===== src/rtl/pcs_tx_ordered_set.sv =====
// 1000BASE-X PCS transmit ordered-set generator: GMII TXD/TX_EN/TX_ER in,
// registered code-group stream (/I/ /S/ /D/ /V/ /T/ /R/) out, with idle spacing and counters.
module pcs_tx_ordered_set #(
  parameter logic [7:0] IDLE_D   = 8'h50,
  parameter int         MIN_IDLE = 1,
  parameter int         CNT_W    = 16
) (
  input  logic             GTX_CLK,
  input  logic             mr_main_reset,
  input  logic             xmit,
  input  logic             TX_EN,
  input  logic             TX_ER,
  input  logic [7:0]       TXD,
  input  logic             cnt_clr,
  output logic [7:0]       tx_code,
  output logic             tx_k,
  output logic [2:0]       tx_o_set,
  output logic             tx_even,
  output logic             transmitting,
  output logic [CNT_W-1:0] pkt_cnt,
  output logic [CNT_W-1:0] err_cnt
);

  localparam logic [2:0] TX_TEST_XMIT = 3'd0;
  localparam logic [2:0] IDLE         = 3'd1;
  localparam logic [2:0] SOP          = 3'd2;
  localparam logic [2:0] DATA         = 3'd3;
  localparam logic [2:0] EOP_T        = 3'd4;
  localparam logic [2:0] EPD2         = 3'd5;
  localparam logic [2:0] EPD3         = 3'd6;

  localparam logic [2:0] OS_I = 3'd0;
  localparam logic [2:0] OS_S = 3'd1;
  localparam logic [2:0] OS_D = 3'd2;
  localparam logic [2:0] OS_T = 3'd3;
  localparam logic [2:0] OS_R = 3'd4;
  localparam logic [2:0] OS_V = 3'd5;

  localparam logic [3:0]       MIN_IDLE_L = 4'(MIN_IDLE);
  localparam logic [CNT_W-1:0] CNT_ONE    = {{(CNT_W-1){1'b0}}, 1'b1};

  logic [2:0]       state_q, state_d;
  logic             even_q, even_d;
  logic [3:0]       idle_cnt_q, idle_cnt_d;
  logic             err_flag_q, err_flag_d;
  logic             abort_q, abort_d;
  logic [7:0]       code_q, code_d;
  logic             k_q, k_d;
  logic [2:0]       oset_q, oset_d;
  logic             txing_q, txing_d;
  logic [CNT_W-1:0] pkt_cnt_q, err_cnt_q;
  logic             pkt_inc, err_inc;

  always_comb begin
    state_d    = state_q;
    even_d     = ~even_q;
    idle_cnt_d = idle_cnt_q;
    err_flag_d = err_flag_q;
    abort_d    = abort_q;

    case (state_q)
      TX_TEST_XMIT: begin
        if (xmit && even_d) begin
          state_d    = IDLE;
          idle_cnt_d = MIN_IDLE_L;
        end
      end
      IDLE: begin
        if (!xmit) begin
          state_d = TX_TEST_XMIT;
        end else if (!even_q && TX_EN && idle_cnt_q >= MIN_IDLE_L) begin
          state_d = SOP;
        end else if (!even_d && idle_cnt_q < MIN_IDLE_L) begin
          // an odd idle slot completes one idle ordered set
          idle_cnt_d = idle_cnt_q + 4'd1;
        end
      end
      SOP, DATA: begin
        if (!xmit) begin
          state_d = EOP_T;
          abort_d = 1'b1;
        end else if (TX_EN) begin
          state_d = DATA;
        end else begin
          state_d = EOP_T;
        end
      end
      EOP_T: state_d = EPD2;
      EPD2: begin
        if (!even_d)      state_d = EPD3;
        else if (abort_q) state_d = TX_TEST_XMIT;
        else              state_d = IDLE;
      end
      EPD3:    state_d = abort_q ? TX_TEST_XMIT : IDLE;
      default: state_d = TX_TEST_XMIT;
    endcase

    code_d  = even_d ? 8'hBC : IDLE_D;
    k_d     = even_d;
    oset_d  = OS_I;
    txing_d = 1'b1;
    pkt_inc = 1'b0;
    case (state_d)
      SOP: begin
        code_d     = 8'hFB; k_d = 1'b1; oset_d = OS_S;
        err_flag_d = 1'b0;
        abort_d    = 1'b0;
      end
      DATA: begin
        if (TX_ER) begin
          code_d = 8'hFE; k_d = 1'b1; oset_d = OS_V;
          err_flag_d = 1'b1;
        end else begin
          code_d = TXD; k_d = 1'b0; oset_d = OS_D;
        end
      end
      EOP_T: begin
        code_d     = 8'hFD; k_d = 1'b1; oset_d = OS_T;
        idle_cnt_d = 4'd0;
        pkt_inc    = 1'b1;
      end
      EPD2, EPD3: begin
        code_d = 8'hF7; k_d = 1'b1; oset_d = OS_R;
      end
      default: txing_d = 1'b0;
    endcase
    // abort_d covers a packet cut short in this very cycle
    err_inc = pkt_inc && (err_flag_q || abort_d);
  end

  always_ff @(posedge GTX_CLK or negedge mr_main_reset) begin
    if (!mr_main_reset) begin
      state_q    <= TX_TEST_XMIT;
      even_q     <= 1'b1;
      idle_cnt_q <= MIN_IDLE_L;
      err_flag_q <= 1'b0;
      abort_q    <= 1'b0;
      code_q     <= 8'hBC;
      k_q        <= 1'b1;
      oset_q     <= OS_I;
      txing_q    <= 1'b0;
      pkt_cnt_q  <= '0;
      err_cnt_q  <= '0;
    end else begin
      state_q    <= state_d;
      even_q     <= even_d;
      idle_cnt_q <= idle_cnt_d;
      err_flag_q <= err_flag_d;
      abort_q    <= abort_d;
      code_q     <= code_d;
      k_q        <= k_d;
      oset_q     <= oset_d;
      txing_q    <= txing_d;
      if (cnt_clr) begin
        pkt_cnt_q <= '0;
        err_cnt_q <= '0;
      end else begin
        if (pkt_inc && !(&pkt_cnt_q)) pkt_cnt_q <= pkt_cnt_q + CNT_ONE;
        if (err_inc && !(&err_cnt_q)) err_cnt_q <= err_cnt_q + CNT_ONE;
      end
    end
  end

  assign tx_code      = code_q;
  assign tx_k         = k_q;
  assign tx_o_set     = oset_q;
  assign tx_even      = even_q;
  assign transmitting = txing_q;
  assign pkt_cnt      = pkt_cnt_q;
  assign err_cnt      = err_cnt_q;

endmodule


===== config.mk =====
export PLATFORM = ihp-sg13g2
export DESIGN_NAME = pcs_tx_ordered_set
export DESIGN_NICKNAME = d
export VERILOG_FILES = /design/src/rtl/pcs_tx_ordered_set.sv
export SDC_FILE = /design/constraint.sdc
export NUM_CORES = 1
export LEC_CHECK = 0
export BUFFER_PORTS_ARGS = -buffer_cell sg13g2_buf_2
export CELL_PAD_IN_SITES_DETAIL_PLACEMENT = 1
export CELL_PAD_IN_SITES_GLOBAL_PLACEMENT = 1
export CORE_MARGIN = 18
export CORE_UTILIZATION = 30
export CTS_BUF_LIST = sg13g2_buf_8
export CTS_CLUSTER_SIZE = 8
export DETAILED_ROUTE_END_ITERATION = 7
export GPL_TIMING_DRIVEN = 0
export PLACE_DENSITY = 0.57
export SLEW_MARGIN = 20
export SYNTH_ARGS = -nofsm -noshare
export SYNTH_HDL_FRONTEND = slang
export SYNTH_SLANG_ARGS = --single-unit

===== constraint.sdc =====
create_clock -name GTX_CLK -period 2.38 [get_ports GTX_CLK]
set_input_delay 0.357 -clock GTX_CLK [delete_from_list [all_inputs] [get_ports GTX_CLK]]
set_output_delay 0.357 -clock GTX_CLK [all_outputs]
set_load 0.005 [all_outputs]

==> Word level (Yosys, flattened, before mapping) <==
Cells that the tools add are included.
{ "word_totals": {"reg_bits": 55, "inputBits": 14, "out_inout_bits": 46, "elab_cells": 89} }
{ "classes": {"add_sub_neg": 3, "magnitude_cmp": 2, "n_eq_ne": 16, "n_mux": 32, "bitwise_logic": 1, "n_reduce_logical": 24} }
{ "ops": {"columns": ["cell", "n"], "rows": [
  ["$mux W16", 4],
  ["$add A16 B1 Y16 const B", 2],
  ["$pmux W8 S4", 1],
  ["$reduce_and A16 Y1", 2],
  ["$mux W3", 7],
  ["$mux W4", 5],
  ["$eq A3 B3 Y1 const B", 6],
  ["$pmux W3 S6", 1],
  ["$mux W8", 2],
  ["$eq A3 B2 Y1 const B", 4],
  ["$ne A3 B3 Y1 const B", 4],
  ["$pmux W3 S4", 1],
  ["$mux W1", 8],
  ["$pmux W4 S2", 1],
  ["$logic_and A1 B1 Y1", 7],
  ["$reduce_bool A2 Y1", 3],
  ["$reduce_and A5 Y1", 1],
  ["$reduce_or A5 Y1", 1],
  ["$add A4 B1 Y4 const B", 1],
  ["$ge A4 B1 Y1 const B", 1],
  ["$lt A4 B1 Y1 const B", 1],
  ["$pmux W1 S2", 2],
  ["$reduce_or A2 Y1", 2],
  ["$reduce_or A4 Y1", 1],
  ["other kinds (8)", 10]
]} }

==> Longest topological paths before layout <==
Gate-level depths: netlist of run 1.
{ "logic_depth": {"ltp_word": 13, "depth_mapped": 6} }

==> Least setup slack after synthesis of run 1 <==
No wires, ideal clock.
{ "synth_timing": {"path_kind": "in2reg", "from": "input xmit", "to": "register err_cnt_q[8] (netlist: err_cnt[8])", "setup_time_ns": 0.138, "arrival_time_ns": 1.113, "t_required_ns": 2.242, "path_slack_ns": 1.128, "cell_stages": 6, "cell_sequence": "nor2b_1 > a221oi_1 > buf_4 > and2_2 > nand4_1 > a221oi_1"} }
{ "synth_between": {"elab_chain_len": 9} }
{ "synth_rtl": {"columns": ["element", "line_no", "source"], "rows": [
  ["start: declaration", "10", "input logic xmit,"],
  ["$logic_and A1 B1 Y1", "63", "if (xmit && even_d) begin"],
  ["$mux W3", "63", null],
  ["$pmux W3 S6", "61", "case (state_q)"],
  ["$eq A3 B2 Y1", "103", "case (state_d)"],
  ["$mux W1", "103", null],
  ["$logic_or A1 B1 Y1", "128", "err_inc = pkt_inc && (err_flag_q || abort_d);"],
  ["$logic_and A1 B1 Y1 (*)", "128", null],
  ["$logic_and A1 B1 Y1 (*)", "159", "if (err_inc && !(&err_cnt_q)) err_cnt_q <= err_cnt_q + CNT_ONE;"],
  ["$reduce_bool A2 Y1 (no source line) (*)", null, null],
  ["end signal: assignment", "159", null],
  ["end: declaration", "51", "logic [CNT_W-1:0] pkt_cnt_q, err_cnt_q;"]
]} }
Mark *: on every way between the ends. The rest lies on a longest branch, timed or not.
A chain may end at the register's enable or synchronous reset.

==> Worst setup path after layout of run 1 <==
{ "layout_timing": {"from": "register state_q[2]", "to": "register err_cnt_q[8] (netlist: err_cnt[8])"} }
{ "layout_between": {"elab_chain_len": 9} }
{ "layout_rtl": {"columns": ["element", "line_no", "source"], "rows": [
  ["start: declaration", "42", "logic [2:0] state_q, state_d;"],
  ["start signal: assignment", "145", "state_q <= state_d;"],
  ["$eq A3 B2 Y1 or $mux W3 (tied branches)", "61, 71", null],
  ["$reduce_or A2 Y1 or $mux W3 (tied branches)", "61, 69", null],
  ["$pmux W3 S6", "61", null],
  ["$eq A3 B2 Y1", "103", null],
  ["$mux W1", "103", null],
  ["$logic_or A1 B1 Y1", "128", null],
  ["$logic_and A1 B1 Y1 (*)", "128", null],
  ["$logic_and A1 B1 Y1 (*)", "159", null],
  ["$reduce_bool A2 Y1 (no source line) (*)", null, null]
]} }
Marks and branches as above.

==> impl_metrics.json, run 1 <==
{
  "status": "completed",
  "critPathMaxFanout": 8,
  "clk-insertion-delay-late_ps": 170,
  "antenna_cells": 0,
  "holdWs_ps": 277,
  "antenna_found_initial": 0,
  "wl_um": 10200,
  "taps": 0,
  "initial_core_util_pct": 30.5,
  "synth.yosys.warnings": 1,
  "critPathLaunch": "state_q[2]",
  "cts_tree": "built",
  "r2r-start": "state_q[2]",
  "synth_cell_types": 31,
  "synth_cells": 279,
  "rsz0062_at_grt": "no",
  "power.density_nw_per_um2": 386,
  "io_pins": 60,
  "crit_arrival_ps": 1570,
  "detail-route-antenna-nets": 0,
  "fmax_mhz": 652,
  "synthesis.nets": 293,
  "final_common_cell": "buf_2",
  "holdBufCountCts": 0,
  "post-cts-setup-buffer-count": 0,
  "dr.first_iter.drc_count": 97,
  "final_layout_size_suffix_gt1_share_pct": 21.1,
  "setup_viol": 0,
  "detailed_place_hpwl_um": 7910,
  "fin_nets": 380,
  "ir_drop_mv": 5.27,
  "worst_slew_pin_slew_ps": 337,
  "fin_tns_setup_ps": 0,
  "maxCapViolations": 0,
  "area_growth_pct": 18.2,
  "cts_resized": 0,
  "grt_max_degree": 9,
  "power_w": 0.00219,
  "coreArea_um2": 15700,
  "worstHoldPathType": "reg -> reg",
  "firstDrtPassIters": 4,
  "clock_path_buffers": 2,
  "fin_skew_ps": 2.92,
  "fill_cells": 1117,
  "fin_crit_ps": 1530,
  "finalHoldViolCount": 0,
  "crit_required_ps": 2420,
  "drv_fanout": 0,
  "drv_slew": 0,
  "io_buffers": 59,
  "layout_common_cells": "buf_2 (59), dfrbpq_1 (55), nor2_1 (29)",
  "p_leak_nw": 623,
  "critPathLaunchType": "register",
  "drc_errors": 0,
  "slew_headroom_pct": 86.6,
  "vias": 2201,
  "fin_crit_sh_pct": 64.4,
  "grt_pass1_vias": 2434,
  "cts_buffers": 9,
  "dieArea_um2": 26400,
  "num_rows": 33,
  "vias_per_cell": 6.03,
  "cts_sinks": 55,
  "syn_area_um2": 4800,
  "syn_area_per_cell_um2": 17.2,
  "avgRoutedWirePerCell_um": 27.8,
  "die_w_um": 163,
  "cp-end-kind": "register",
  "ys_seq_elements": 55,
  "gp_congestion": 0.471,
  "holdCritStartpoint": "idle_cnt_q[2]",
  "root_buffer": "buf_8",
  "grt_pass1_wl_um": 16300,
  "crit_type": "reg -> reg",
  "die_y_um": 163,
  "track_usage_pct": 5.38,
  "clk_pin_slew_ps": 30,
  "overflow": 0,
  "cts_max_level": 3,
  "ys_seq_area_share_pct": 56.1
}
## power by group
part           switching, W  internal [W]
Sequential        0.0000372       0.00139
Combinational      0.000140      0.000117
Clock              0.000227      0.000280
## cells in the mapped netlist
| master | count | area [um2] |
|---|---|---|
| nor4_2 | 1 | 21.8 |
| and2_1 | 7 | 63.5 |
| nor2_1 | 29 | 210 |
| nand4_1 | 16 | 174 |
| inv_1 | 22 | 120 |
| nand2b_2 | 1 | 14.5 |
| a22oi_1 | 2 | 21.7 |
| nor3_1 | 14 | 127 |
| a221oi_1 | 5 | 72.6 |
| and3_1 | 5 | 63.5 |
| xnor2_1 | 5 | 72.6 |
| o21ai_1 | 10 | 90.7 |
| nor4_1 | 5 | 54.4 |
| xor2_1 | 5 | 72.6 |
| a21oi_1 | 17 | 154 |
| nand3b_1 | 1 | 12.7 |
| nor2b_2 | 2 | 25.4 |
| nand3_1 | 16 | 145 |
| and4_1 | 2 | 29.0 |
| and2_2 | 1 | 10.9 |
| dfrbpq_1 | 55 | 2690 |
| nand2b_1 | 5 | 45.4 |
| buf_1 | 3 | 21.8 |
| nor2_2 | 2 | 21.8 |
| nand2_1 | 22 | 160 |
| or3_1 | 1 | 12.7 |
| or2_1 | 1 | 9.07 |
| nor2b_1 | 15 | 136 |
| a21o_1 | 2 | 25.4 |
| mux2_1 | 5 | 90.7 |
| buf_4 | 2 | 29.0 |
## logic make-up (layout without fill, tap and decap cells)
kind of cell,after synthesis,count (layout),synth area share [%]
AND/OR/NAND/NOR,146,146,27.8
flip-flops,55,55,56.1
AO/OA/AOI/OAI,36,36,7.59
buffers and inverters,27,113,3.55
XOR/XNOR,10,10,3.02
multiplexers,5,5,1.89
## registers in the layout (all words and copies together) (netlist names)
name	flops
tx_o_set	3
tx_k	1
pkt_cnt	16
idle_cnt_q	4
err_flag_q	1
err_cnt	16
tx_even	1
abort_q	1
state_q	3
tx_code	8
transmitting	1
## layout make-up
type                            count  area [um2]  share of cell area, %
Clock buffer                        9         212                   3.74
Clock inverter                      1        5.44                 0.0958
Inverter                           22         120                   2.11
Sequential cell                    55        2690                   47.4
Multi-Input combinational cell    197        1940                   34.1
Buffer                              5        50.8                  0.895
Timing Repair Buffer               76         659                   11.6
## routing by layer
| metal | GRT usage (%) | part of all wire (%) | routed length [um] | up-vias |
|---|---|---|---|---|
| Metal5 | 0 | 0 | 0 | - |
| Metal4 | 0 | 0.32 | 32 | 0 |
| Metal3 | 8.79 | 46 | 4680 | 13 |
| Metal2 | 13.2 | 54 | 5440 | 1007 |
| Metal1 | - | - | - | 1181 |
## path summary, 6_finish.rpt
check | end | slack [ps] | depth (start not counted)
worst min-delay path | idle_cnt_q[2] | 280 | 1
worst max register to register | err_cnt[8] | 850 | 7
min in group asynchronous | pkt_cnt[1] | 520 | 2
max in group asynchronous | tx_code[0] | 1420 | 4
worst min register to register | idle_cnt_q[2] | 280 | 1
worst max-delay path | err_cnt[8] | 850 | 7
## through the flow
step / util [%] / cells / instance area [um2] / worst slack [ps]
after floorplan: - / 279 / 4800 / 1130
after global placement: 33.9 / 338 / 5340 / 847
after detailed placement: 34.7 / 355 / 5460 / 654
after CTS: 36.1 / 365 / 5680 / 821
after global routing: 36.1 / 365 / 5680 / 711
final: 36.1 / 365 / 5680 / 847
## worst max-delay path: stages (launching register included)
cell and delay [ps]:
dfrbpq_1 240, nand2b_2 160, a221oi_1 210, buf_4 180, buf_1 160, and2_2 170, nand4_1 120, a221oi_1 130
Note: power is estimated with default switching activity, not from simulation.
==> inputs of run 2 (changes only) <==
- clock period: 2.38 -> 1.5 ns (I/O delays scaled with it)
==> impl_metrics.json, run 2 (synthesis gave the netlist of run 1 again) <==
{
  "status": "completed",
  "antenna_cells": 0,
  "die_y_um": 163,
  "setup_viol": 0,
  "critPathLaunchType": "register",
  "p_leak_nw": 614,
  "place_area_um2": 5460,
  "fin_util_pct": 36.9,
  "cts_buffers": 9,
  "crit_type": "reg -> reg",
  "r2r-start": "state_q[2]",
  "cts_tree": "built",
  "crit_required_ps": 1560,
  "fin_skew_ps": 2.72,
  "combPwrFrac_pct": 12.8,
  "fin_crit_ps": 1370,
  "die_w_um": 163,
  "path_common_cell": "buf_1",
  "grt_max_degree": 9,
  "critPathLaunch": "state_q[2]",
  "drv_slew": 0,
  "area_growth_pct": 20.9,
  "worstHoldPathType": "in -> reg",
  "drv_fanout": 0,
  "fmax_mhz": 728,
  "cts_sinks": 55,
  "gp_congestion": 0.471,
  "final_layout_size_suffix_gt1_share_pct": 21.8,
  "final_area_um2": 5810,
  "vias": 2248,
  "holdCritStartpoint": "TXD[4]",
  "critical-path-max-stage-delay_ps": 190,
  "slew_headroom_pct": 86.4,
  "power_w": 0.00351,
  "io_pins": 60,
  "critPathMaxFanout": 4,
  "layout_common_cells": "buf_2 (61), dfrbpq_1 (53), buf_1 (33)",
  "finalHoldViolCount": 0,
  "critical_path_buf_inv_count": 5,
  "stdcell_count": 380,
  "firstDrtPassIters": 4,
  "vias_per_cell": 5.92,
  "fin_nets": 395,
  "swShare_pct": 18.4,
  "coreArea_um2": 15700,
  "root_buffer": "buf_8",
  "fill_cells": 1118,
  "clk-insertion-delay-late_ps": 170,
  "dp_cells": 355,
  "fin_crit_sh_pct": 91.6,
  "critical-path-top-delay-family": "buffers and inverters",
  "io_buffers": 59,
  "clock_path_buffers": 2,
  "p_clk_share_pct": 22.8,
  "ir_drop_mv": 9.10,
  "final_common_cell": "buf_2",
  "dr.first_iter.drc_count": 120,
  "multi_input_area_um2": 1950,
  "antenna_found_initial": 0,
  "drc_errors": 0,
  "num_rows": 33,
  "path_cells": "nand2b_2 -> a221oi_1 -> buf_1 -> buf_1 -> buf_1 -> buf_1 -> buf_1 -> and3_2 -> nand3_1 -> mux2_1",
  "detailed_place_hpwl_um": 7910,
  "crit_arrival_ps": 1430,
  "initial_core_util_pct": 30.5,
  "detail-route-antenna-nets": 0,
  "p_int_w": 0.00286,
  "worst_slew_pin_slew_ps": 342,
  "regArea_um2": 2700,
  "p_switching_w": 0.000647,
  "dieArea_um2": 26400,
  "grt_pass1_vias": 2457,
  "clk_pin_slew_ps": 30,
  "grt_pass1_wl_um": 16400,
  "cts_max_level": 3,
  "maxCapViolations": 0,
  "wl_um": 10300,
  "taps": 0,
  "avgRoutedWirePerCell_um": 27.2,
  "cp-end-kind": "register",
  "seqPwrFrac_pct": 64.4,
  "power.density_nw_per_um2": 605,
  "crit_slowest_cell": "dfrbpq_2",
  "overflow": 0,
  "holdWs_ps": 174,
  "track_usage_pct": 5.42
}
[run 2: changes by cell type in the layout (fill, tap and decap cells not counted), moves of 2 or more]
cell,previous run,this run
buf_1,20,33
buf_2,59,61
dfrbpq_1,55,53
dfrbpq_2,0,2
[run 2: what timing repair did]
item | 4_1_cts | 5_1_grt
pin swaps | 0 | 1
hold buffers | 0 | 0
gates resized for setup | 1 | 4
endpoints found under the setup margin | 2 | 11
setup buffers | 5 | 10
[run 2: layer usage]
metal	wire, um	track usage [%]	share of wire, %
Metal2	5590	13.3	54
Metal3	4710	8.86	46
Metal4	20	0	0.19
Metal5	0	0	0
[run 2: worst reg2reg max path, stage delays in order (launching register included)]
cell      delay (ps)
dfrbpq_2         190
nand2b_2         120
a221oi_1         160
buf_1            120
buf_1             60
buf_1             70
buf_1             60
buf_1             80
and3_2           150
nand3_1          100
mux2_1           150
[run 2: worst paths after layout]
kind	to	slack [ps]	cells past startpoint
hold reg to reg	idle_cnt_q[2]	280	1
setup reg to reg	err_cnt[7]	130	10
setup / recovery	err_cnt[7]	130	10
hold / removal	tx_code[4]	170	2
max in group asynchronous	tx_code[0]	670	4
min in group asynchronous	pkt_cnt[1]	390	2
[run 2: area by class of cell]
type	instances	share of cell area [%]
Multi-Input combinational cell	197	33.6
Clock inverter	1	0.0938
Clock buffer	9	3.66
Inverter	22	2.06
Buffer	5	0.875
Timing Repair Buffer	91	13.3
Sequential cell	55	46.5
[run 2: through the flow]
stage	setup WS [ps]	setup TNS, ps
final	126	0
after global placement	99.4	0
after floorplan	375	0
after global routing	-8.24	-8.24
after CTS	3.47	0
after detailed placement	-94.2	-144
[run 2: power groups by stage]
stage | Sequential [W] | Combinational [W] | Clock [W]
2_1_floorplan | 0.00227 | 0.000228 | 0
3_3_place_gp | 0.00229 | 0.000399 | 0
3_5_place_dp | 0.00229 | 0.000414 | 0
4_1_cts | 0.00227 | 0.000430 | 0.000824
5_1_grt | 0.00227 | 0.000523 | 0.000883
6_report | 0.00226 | 0.000449 | 0.000801
==> inputs of run 3 (changes only) <==
- clock period: 1.5 -> 1.4 ns (I/O delays scaled with it)
==> impl_metrics.json, run 3 (synthesis gave the netlist of run 1 again) <==
{
  "fin_crit_ps": 1300,
  "grt_max_degree": 9,
  "cts_buffers": 9,
  "worstHoldPathType": "in -> reg",
  "combPwrFrac_pct": 13.3,
  "maxCapViolations": 0,
  "power_w": 0.00378,
  "cts_tree": "built",
  "rsz0062_at_grt": "no",
  "rr_worst_depth": 8,
  "clk-insertion-delay-late_ps": 170,
  "firstDrtPassIters": 4,
  "dieArea_um2": 26400,
  "dr.first_iter.drc_count": 102,
  "drc_errors": 0,
  "rr_endpoint": "err_cnt[8]",
  "finalHoldViolCount": 0,
  "fin_skew_ps": 2.62,
  "final_common_cell": "buf_2",
  "vias": 2270,
  "cts_sinks": 55,
  "critical-path-max-stage-delay_ps": 190,
  "cp-end-kind": "register",
  "vias_per_cell": 5.91,
  "fin_crit_sh_pct": 92.6,
  "critPathLaunch": "state_q[2]",
  "p_clk_share_pct": 22.7,
  "initial_core_util_pct": 30.5,
  "detail-route-antenna-nets": 0,
  "overflow": 0,
  "die_y_um": 163,
  "root_buffer": "buf_8",
  "metal2Wirelength_um": 5540,
  "critPathMaxFanout": 8,
  "wl_um": 10400,
  "coreArea_um2": 15700,
  "holdWs_ps": 159,
  "setup.worst_path.end": "err_cnt[8]",
  "dp_slack_ps": -179,
  "io_pins": 60,
  "crit_arrival_ps": 1330,
  "io_buffers": 59,
  "top_layer": "Metal4",
  "path_common_cell": "a221oi_1",
  "clock_path_buffers": 2,
  "drv_fanout": 0,
  "crit_required_ps": 1430,
  "fin_util_pct": 37.3,
  "detailed_place_hpwl_um": 7910,
  "grt_pass1_vias": 2470,
  "p_switching_w": 0.000698,
  "p_leak_nw": 609,
  "die_w_um": 163,
  "antenna_cells": 0,
  "crit_slowest_cell": "dfrbpq_2",
  "critPathLaunchType": "register",
  "cts_max_level": 3,
  "seqPwrFrac_pct": 64.0,
  "crit_type": "reg -> reg",
  "status": "completed",
  "ir_drop_mv": 8.60,
  "fin_nets": 399,
  "swShare_pct": 18.5,
  "area_growth_pct": 22.4,
  "avgRoutedWirePerCell_um": 27.0,
  "metal4_length_um": 70,
  "worst_slew_pin_slew_ps": 265,
  "setup_viol": 0,
  "rrSetupSlack_ps": 100,
  "fmax_mhz": 771,
  "num_rows": 33,
  "gp_congestion": 0.471,
  "r2r-start": "state_q[2]",
  "grt_pass1_wl_um": 16400,
  "power.density_nw_per_um2": 643,
  "layout_common_cells": "buf_2 (62), dfrbpq_1 (53), buf_1 (35)",
  "setup_ws_ps": 104,
  "slew_headroom_pct": 89.4,
  "final_layout_size_suffix_gt1_share_pct": 23.2,
  "path_cells": "nand2b_2 -> a221oi_1 -> buf_1 -> buf_4 -> buf_8 -> and2_2 -> nand4_1 -> a221oi_1",
  "taps": 0,
  "p_int_w": 0.00308,
  "drv_slew": 0,
  "antenna_found_initial": 0,
  "clk_pin_slew_ps": 30,
  "track_usage_pct": 5.43,
  "metal3_length_um": 4750
}
## run 3: worst min-delay path by stage
stage,from,endpoint,slack [ps],cells past startpoint
2_1_floorplan,idle_cnt_q[2],idle_cnt_q[2],260,1
3_3_place_gp,idle_cnt_q[3],idle_cnt_q[3],270,1
3_5_place_dp,idle_cnt_q[2],idle_cnt_q[2],270,1
4_1_cts,TXD[4],tx_code[4],150,2
5_1_grt,TXD[4],tx_code[4],140,2
6_report,TXD[4],tx_code[4],160,2
## run 3: layout make-up
| class | instances | area, um2 |
|---|---|---|
| buffer | 5 | 50.8 |
| sequential | 55 | 2700 |
| clock buffer | 9 | 212 |
| timing repair buffer | 95 | 818 |
| inverter | 22 | 120 |
| clock inverter | 1 | 5.44 |
| fill | 1123 | 9870 |
| multi-input combinational | 197 | 1980 |
## run 3: critical path, delay by kind of cell (launching register included)
family	cells	cell delay [ps]
simple gates	3	360
flops	1	190
buf+inv	3	310
compound gates	2	300
## run 3: power by group through the flow
stage          Combinational (W)  Sequential [W]  Clock, W
5_1_grt                 0.000585         0.00243  0.000946
3_3_place_gp            0.000427         0.00245         0
3_5_place_dp            0.000444         0.00245         0
2_1_floorplan           0.000245         0.00244         0
6_report                0.000504         0.00242  0.000859
4_1_cts                 0.000467         0.00243  0.000883
## run 3: routing by layer
| metal | vias to the layer above | GRT usage [%] |
|---|---|---|
| Metal1 | 1218 | - |
| Metal5 | - | 0 |
| Metal2 | 1046 | 13.3 |
| Metal4 | 0 | 0 |
| Metal3 | 6 | 8.87 |
## run 3: metrics by stage
step	instances	cell area [um2]	TNS [ps]
after floorplan	279	4800	0
after global placement	338	5340	0
after detailed placement	355	5460	-1070
after CTS	372	5740	-95.5
after global routing	384	5880	0
final	384	5880	0
## run 3: repair_timing
action,CTS,global route
pin swaps,2,5
gates resized for setup,4,8
endpoints found under the setup margin,16,11
endpoints found under the hold margin,0,0
setup buffers,7,14
hold buffers,0,0
